**src/rtl/fofb_reset_sequencer.sv**
```systemverilog
// Multi-channel reset / link-up sequencer: global hold, staggered per-channel release,
// per-channel timeout with bounded retry. Optional RSTSEQ_RELINK_EN re-links dropped channels in DONE.
module fofb_reset_sequencer #(
  parameter int unsigned NUM_CHAN       = 4,
  parameter int unsigned CNT_WIDTH      = 16,
  parameter int unsigned HOLD_CYCLES    = 50,
  parameter int unsigned STAGGER_CYCLES = 16,
  parameter int unsigned TIMEOUT_CYCLES = 10000,
  parameter int unsigned MAX_RETRY      = 2
) (
  input  logic                clk_i,
  input  logic                reset_i,
  input  logic                start_i,
  input  logic [NUM_CHAN-1:0] chan_en_i,
  input  logic [NUM_CHAN-1:0] done_i,
  output logic [NUM_CHAN-1:0] chan_reset_o,
  output logic [NUM_CHAN-1:0] timeout_o,
  output logic                seq_busy_o,
  output logic                seq_done_o
);

  localparam int unsigned     IDX_W   = $clog2(NUM_CHAN + 1);
  localparam int unsigned     RTY_W   = (MAX_RETRY > 0) ? $clog2(MAX_RETRY + 1) : 1;
  localparam longint unsigned CNT_MAX = (64'd1 << CNT_WIDTH) - 64'd1;

  localparam logic [CNT_WIDTH-1:0] HOLD_LAST  = CNT_WIDTH'((HOLD_CYCLES > 0) ? HOLD_CYCLES - 1 : 0);
  // Retry hold ends one cycle early so the RELEASE cycle completes exactly HOLD_CYCLES of reset.
  localparam logic [CNT_WIDTH-1:0] RETRY_LAST = CNT_WIDTH'((HOLD_CYCLES > 1) ? HOLD_CYCLES - 2 : 0);
  localparam logic [CNT_WIDTH-1:0] GAP_LAST   = CNT_WIDTH'((STAGGER_CYCLES > 0) ? STAGGER_CYCLES - 1 : 0);
  localparam logic [CNT_WIDTH-1:0] TMO_LAST   = CNT_WIDTH'((TIMEOUT_CYCLES > 0) ? TIMEOUT_CYCLES - 1 : 0);
  localparam logic [IDX_W-1:0]     IDX_END    = IDX_W'(NUM_CHAN);
  localparam logic [RTY_W-1:0]     RTY_MAX    = RTY_W'(MAX_RETRY);

  // Elaboration-time parameter sanity
  if (NUM_CHAN < 1 || NUM_CHAN > 16) begin : g_bad_num_chan
    $error("fofb_reset_sequencer: NUM_CHAN must be 1..16");
  end
  if (CNT_WIDTH < 1 || CNT_WIDTH > 32) begin : g_bad_cnt_width
    $error("fofb_reset_sequencer: CNT_WIDTH must be 1..32");
  end
  if (64'(HOLD_CYCLES) > CNT_MAX) begin : g_bad_hold
    $error("fofb_reset_sequencer: HOLD_CYCLES does not fit CNT_WIDTH");
  end
  if (64'(STAGGER_CYCLES) > CNT_MAX) begin : g_bad_stagger
    $error("fofb_reset_sequencer: STAGGER_CYCLES does not fit CNT_WIDTH");
  end
  if (64'(TIMEOUT_CYCLES) > CNT_MAX) begin : g_bad_timeout
    $error("fofb_reset_sequencer: TIMEOUT_CYCLES does not fit CNT_WIDTH");
  end

  typedef enum logic [2:0] {
    S_HOLD, S_SCAN, S_RELEASE, S_WAIT, S_RETRY, S_GAP, S_DONE
  } state_t;

  state_t               state_q, state_d;
  logic [CNT_WIDTH-1:0] cnt_q, cnt_d, cnt_inc;
  logic [IDX_W-1:0]     idx_q, idx_d;
  logic [RTY_W-1:0]     retry_q, retry_d;
  logic [NUM_CHAN-1:0]  chan_rst_d, timeout_d, idx_oh;
  logic                 busy_d, done_d, en_bit, done_bit;

  assign idx_oh   = NUM_CHAN'(1) << idx_q;
  assign en_bit   = |(chan_en_i & idx_oh);
  assign done_bit = |(done_i & idx_oh);
  assign cnt_inc  = (&cnt_q) ? cnt_q : cnt_q + CNT_WIDTH'(1);

`ifdef RSTSEQ_RELINK_EN
  logic [NUM_CHAN-1:0] passed_q, passed_d, pending_q, pending_d, done_prev_q;
  logic [NUM_CHAN-1:0] fall_now, service, pick_oh;
  logic [IDX_W-1:0]    pick_idx;
  logic                relink_q, relink_d;

  assign fall_now = done_prev_q & ~done_i & passed_q & chan_en_i;
  assign service  = pending_q | fall_now;
  assign pick_oh  = NUM_CHAN'(1) << pick_idx;

  // Lowest-index dropped channel is serviced first
  always_comb begin
    pick_idx = '0;
    for (int k = int'(NUM_CHAN) - 1; k >= 0; k--) begin
      if (service[k]) pick_idx = IDX_W'(k);
    end
  end
`endif

  // Next-state and next-output logic
  always_comb begin
    state_d    = state_q;
    cnt_d      = cnt_inc;
    idx_d      = idx_q;
    retry_d    = retry_q;
    chan_rst_d = chan_reset_o;
    timeout_d  = timeout_o;
`ifdef RSTSEQ_RELINK_EN
    passed_d   = passed_q;
    pending_d  = relink_q ? (pending_q | fall_now) : pending_q;
    relink_d   = relink_q;
`endif

    case (state_q)
      S_HOLD: begin
        chan_rst_d = '1;
        if (cnt_q >= HOLD_LAST) begin
          state_d = S_SCAN;
          cnt_d   = '0;
        end
      end
      S_SCAN: begin
        if (idx_q == IDX_END) begin
          state_d = S_DONE;
        end else if (!en_bit) begin
          idx_d = idx_q + IDX_W'(1);
        end else begin
          retry_d = '0;
          state_d = S_RELEASE;
        end
      end
      S_RELEASE: begin
        chan_rst_d = chan_reset_o & ~idx_oh;
        cnt_d      = '0;
        state_d    = S_WAIT;
      end
      S_WAIT: begin
        if (done_bit) begin
          cnt_d = '0;
`ifdef RSTSEQ_RELINK_EN
          passed_d = passed_q | idx_oh;
          if (relink_q) begin
            relink_d = 1'b0;
            state_d  = S_DONE;
          end else
`endif
          if (STAGGER_CYCLES == 0) begin
            idx_d   = idx_q + IDX_W'(1);
            state_d = S_SCAN;
          end else begin
            state_d = S_GAP;
          end
        end else if (cnt_q >= TMO_LAST) begin
          chan_rst_d = chan_reset_o | idx_oh;
          cnt_d      = '0;
          if (retry_q < RTY_MAX) begin
            retry_d = retry_q + RTY_W'(1);
            state_d = S_RETRY;
          end else begin
            timeout_d = timeout_o | idx_oh;
`ifdef RSTSEQ_RELINK_EN
            if (relink_q) begin
              relink_d = 1'b0;
              state_d  = S_DONE;
            end else
`endif
            begin
              idx_d   = idx_q + IDX_W'(1);
              state_d = S_SCAN;
            end
          end
        end
      end
      S_RETRY: begin
        if (cnt_q >= RETRY_LAST) state_d = S_RELEASE;
      end
      S_GAP: begin
        if (cnt_q >= GAP_LAST) begin
          idx_d   = idx_q + IDX_W'(1);
          state_d = S_SCAN;
        end
      end
      S_DONE: begin
        if (start_i) begin
          chan_rst_d = '1;
          timeout_d  = '0;
          idx_d      = '0;
          cnt_d      = '0;
          retry_d    = '0;
          state_d    = S_HOLD;
`ifdef RSTSEQ_RELINK_EN
          passed_d   = '0;
          pending_d  = '0;
        end else if (|service) begin
          idx_d      = pick_idx;
          chan_rst_d = chan_reset_o | pick_oh;
          cnt_d      = '0;
          retry_d    = '0;
          pending_d  = service & ~pick_oh;
          passed_d   = passed_q & ~pick_oh;
          relink_d   = 1'b1;
          state_d    = S_RETRY;
`endif
        end
      end
      default: state_d = S_HOLD;
    endcase

    busy_d = (state_d != S_DONE);
    done_d = (state_d == S_DONE);
  end

  // State and registered outputs
  always_ff @(posedge clk_i) begin
    if (reset_i) begin
      state_q      <= S_HOLD;
      cnt_q        <= '0;
      idx_q        <= '0;
      retry_q      <= '0;
      chan_reset_o <= '1;
      timeout_o    <= '0;
      seq_busy_o   <= 1'b1;
      seq_done_o   <= 1'b0;
`ifdef RSTSEQ_RELINK_EN
      passed_q     <= '0;
      pending_q    <= '0;
      done_prev_q  <= '0;
      relink_q     <= 1'b0;
`endif
    end else begin
      state_q      <= state_d;
      cnt_q        <= cnt_d;
      idx_q        <= idx_d;
      retry_q      <= retry_d;
      chan_reset_o <= chan_rst_d;
      timeout_o    <= timeout_d;
      seq_busy_o   <= busy_d;
      seq_done_o   <= done_d;
`ifdef RSTSEQ_RELINK_EN
      passed_q     <= passed_d;
      pending_q    <= pending_d;
      done_prev_q  <= done_i;
      relink_q     <= relink_d;
`endif
    end
  end

endmodule
```
**config.mk**
```make
export PLATFORM = asap7
export DESIGN_NAME = fofb_reset_sequencer
export DESIGN_NICKNAME = d
export VERILOG_FILES = /design/src/rtl/fofb_reset_sequencer.sv
export SDC_FILE = /design/constraint.sdc
export NUM_CORES = 1
export LEC_CHECK = 0
export ABC_AREA = 1
export BUFFER_PORTS_ARGS = -buffer_cell BUFx2_ASAP7_75t_R
export CORE_ASPECT_RATIO = 0.75
export CORE_MARGIN = 1.5
export CORE_UTILIZATION = 40
export CORNER = TC
export DETAILED_ROUTE_END_ITERATION = 8
export MAX_ROUTING_LAYER = M5
export PLACE_DENSITY = 0.61
export REMOVE_ABC_BUFFERS = 1
export SYNTH_ARGS = -nofsm -noshare
export SYNTH_HDL_FRONTEND = slang
export SYNTH_SLANG_ARGS = --single-unit
export TNS_END_PERCENT = 20
```
**constraint.sdc**
```tcl
# times in ps, capacitances in fF
create_clock -name clk_i -period 380 [get_ports clk_i]
set_input_delay 19 -clock clk_i [delete_from_list [all_inputs] [get_ports clk_i]]
set_output_delay 19 -clock clk_i [all_outputs]
set_load 5 [all_outputs]
```
==> summary.txt <==
Worst setup path
  – FF-to-FF End: cnt_q[3]
  – Startpoint class of the critical path: register
  – Internal reg-to-reg setup slack: 48 ps
  – Critical Path RT: 422 ps
  – FF-to-FF path depth: 8
  – CP max FO: 11
  – Worst setup EP type: register
  – Worst Setup EP: cnt_q[3]
  – R2r startpoint: idx_q[0]
  – Worst Setup Path Type: register to register
  – CP Launch Point: idx_q[0]
  – Crit path DAT: 374 ps

GRT
  – First-pass GRT wire length: 1080 um
  – Aggregate global-route resource usage: 0.0670
  – Vias in the first global route: 2264
  – Pin count of the biggest net entering global routing: 14
  – Grt total ovfl: 0

Finish
  – Proportion of layout cells with a drive suffix above 1: 0.273
  – Final net count: 347
  – Diodes inserted: 0
  – Area grow syn2layout: 9.00%

STA
  – Final Hold Viols: 0
  – Worst-margin pin slew: 102 ps
  – Clock skew: 3.47 ps
  – Final period util: 0.874
  – Fmax: 3.01 GHz
  – Minimum clock period: 332 ps
  – Setup violators final: 0
  – Setup tns final: 0 ps
  – Slew Limit Fails: 0
  – Slew headroom: 0.682
  – RSZ-0062 raised after global routing: no
  – Post-route worst setup slack: 47.8 ps

Power
  – Switching Fraction: 0.225
  – Sequential fraction of design power: 0.544
  – Gate power share: 0.058
  – Internal Power: 153 uW
  – Maximum vdd ir drop: 0.00344 V
  – Pwr/cell area: 4790 nW/um2
  – P_sw: 44.3 uW
  – Clock power frac: 0.399
  – Leakage: 41.3 nW

Placed design
  – Post-detail-place hpwl: 531 um
  – Gpl congestion: 0.601
  – Dpl ws: 52.7 ps
  – I/O Buffers: 20

Synth
  – Sequential fraction of the synthesis area: 0.263
  – Post-Synthesis Cells: 312
  – Largest cells by area after synthesis: DFFHQNx1 26%, NAND2x1 7.4%, NOR2x1 7.4%
  – Ys flop type: DFFHQNx1
  – Yosys cell types: 31
  – Yosys warnings: 1
  – Seq cells post-synth: 34
  – Mapped Area: 37.7 um2
  – Avg Cell Area, Syn: 0.121 um2
  – Share of Yosys cell area claimed by the top area cell type: 0.263
  – Post-synthesis async set-or-reset flop share: 0
  – Post-synth top area cell: DFFHQNx1

Clock tree
  – CTS sink cnt: 34
  – Worst skew pair latency: 55 ps
  – Htree depth: 2
  – Root Driver: BUFx4
  – CTS tree: done
  – Cts bufs inserted: 5
  – Max clock buf depth: 2
  – Post-CTS Hold Fix Bufs: 0
  – CTS resizes: 0
  – Postcts setup bufs: 0
  – Clock-pin transition on the worst setup and hold timing paths: 22 ps

Route
  – Drt pass-1 iters: 2
  – Total number of vias: 2478
  – Wl on M2: 336 um
  – Routed length on M3: 262 um
  – Number of remaining DRC errors: 0
  – M4 WL post-DR: 39 um
  – Via/cell ratio: 6.24
  – Initial DRC Count: 54
  – Final ANT Viol Nets: 0
  – Routed wire per std cell: 1.67 um
  – Top sig layer: M5
  – Post-Route WL: 662 um

Floorplanning
  – IO Pins: 21
  – Chip Height: 11.4 um
  – CORE AREA: 90.5 um2
  – Initial Util: 0.417
  – Die ar.: 162 um2
  – Std-Cell Rows: 30
  – Die width: 14.2 um

Job
  – Max-cap violations: 0

Status
  – Outcome: completed

Worst hold path
  – Worst min path class: input pin to register
==> synthesized netlist by cell type, drive strengths merged, types with 6 or more instances <==
library cell / n
AND2: 12
AND3: 18
AO21: 16
AOI21: 20
BUF: 7
DFFHQN: 34
INV: 54
NAND2: 39
NAND3: 16
NOR2: 46
NOR3: 6
OA21: 10
OAI21: 13
OR3: 7
==> kinds of logic after synthesis <==
kind of cell	Yosys count	share of synthesized area
AO/OA/AOI/OAI	63	0.182
XOR/XNOR	5	0.0212
buffers and inverters	61	0.0985
flip-flops	34	0.263
AND/OR/NAND/NOR	149	0.435
==> placed cells by master (no fill, tap or decap), types with 3 or more instances in the layout <==
cell type	Yosys	routed
AND2x2	12	12
AND3x1	16	16
AND4x1	4	4
AO21x1	16	16
AOI21x1	20	20
AOI22x1	3	3
BUFx2	1	21
BUFx3	1	3
BUFx4	0	5
DFFHQNx1	34	34
INVx1	46	46
INVx2	4	4
NAND2x1	32	32
NAND2x2	7	7
NAND3x1	16	16
NOR2x1	32	32
NOR2x2	14	14
NOR3x1	4	4
OA21x2	10	10
OAI21x1	13	13
OR3x1	7	7
XOR2x2	3	3
==> state kept, by name, summed over array words and instances, names as in the netlist <==
name / flops
cnt_q: 16
chan_reset_o: 4
timeout_o: 4
idx_q: 3
state_q: 3
retry_q: 2
seq_busy_o: 1
seq_done_o: 1
==> how the worst min path moves through the flow <==
stage	slack, ps	cells past startpoint	from	to
final	8	3	reset_i	timeout_o[0]
after global routing	8	3	reset_i	idx_q[1]
after CTS	7	3	reset_i	idx_q[1]
after detailed placement	63	1	cnt_q[15]	cnt_q[15]
after global placement	63	1	cnt_q[15]	cnt_q[15]
after floorplan	14	1	reset_i	idx_q[0]
==> layer usage <==
metal | track usage | vias to the layer above
M1 | - | 1044
M2 | 0.141 | 1340
M3 | 0.0806 | 78
M4 | 0.0163 | 16
M5 | 0.0172 | 0
M6 | - | 0
M7 | - | -
==> power groups by stage <==
stage,registers (mW),clock network (mW),logic [mW]
2_1_floorplan,0.111,0,0.00659
5_1_grt,0.107,0.0833,0.0120
4_1_cts,0.107,0.0800,0.0115
3_3_place_gp,0.111,0,0.0114
6_report,0.107,0.0785,0.0114
3_5_place_dp,0.111,0,0.0115
==> area by class of cell <==
cell class | instances | area (um2)
Fill cell | 446 | 49.4
Clock buffer | 8 | 0.904
Multi-Input combinational cell | 217 | 24.1
Timing Repair Buffer | 24 | 1.87
Sequential cell | 34 | 9.91
Tap cell | 60 | 1.75
Inverter | 54 | 2.60
==> metrics by stage <==
step | area [um2] | power [mW] | std cells | hold slack, ps | util
3_3_place_gp | 40.2 | 0.123 | 389 | 63.2 | 0.444
5_1_grt | 41.1 | 0.202 | 397 | 8.09 | 0.454
2_1_floorplan | 36.6 | 0.118 | 305 | 13.7 | -
3_5_place_dp | 40.2 | 0.123 | 389 | 62.7 | 0.444
4_1_cts | 41.1 | 0.199 | 397 | 6.88 | 0.454
6_report | 41.1 | 0.197 | 397 | 7.75 | 0.454
==> critical path: stages (launching register included) <==
cell	delay (ps)
DFFHQNx1	88
NAND2x2	37
NOR2x2	29
AOI22x1	26
NAND2x1	17
NOR2x1	23
OAI21x1	29
BUFx6f	39
AOI21x1	19
(Power assumes the default switching activity.)
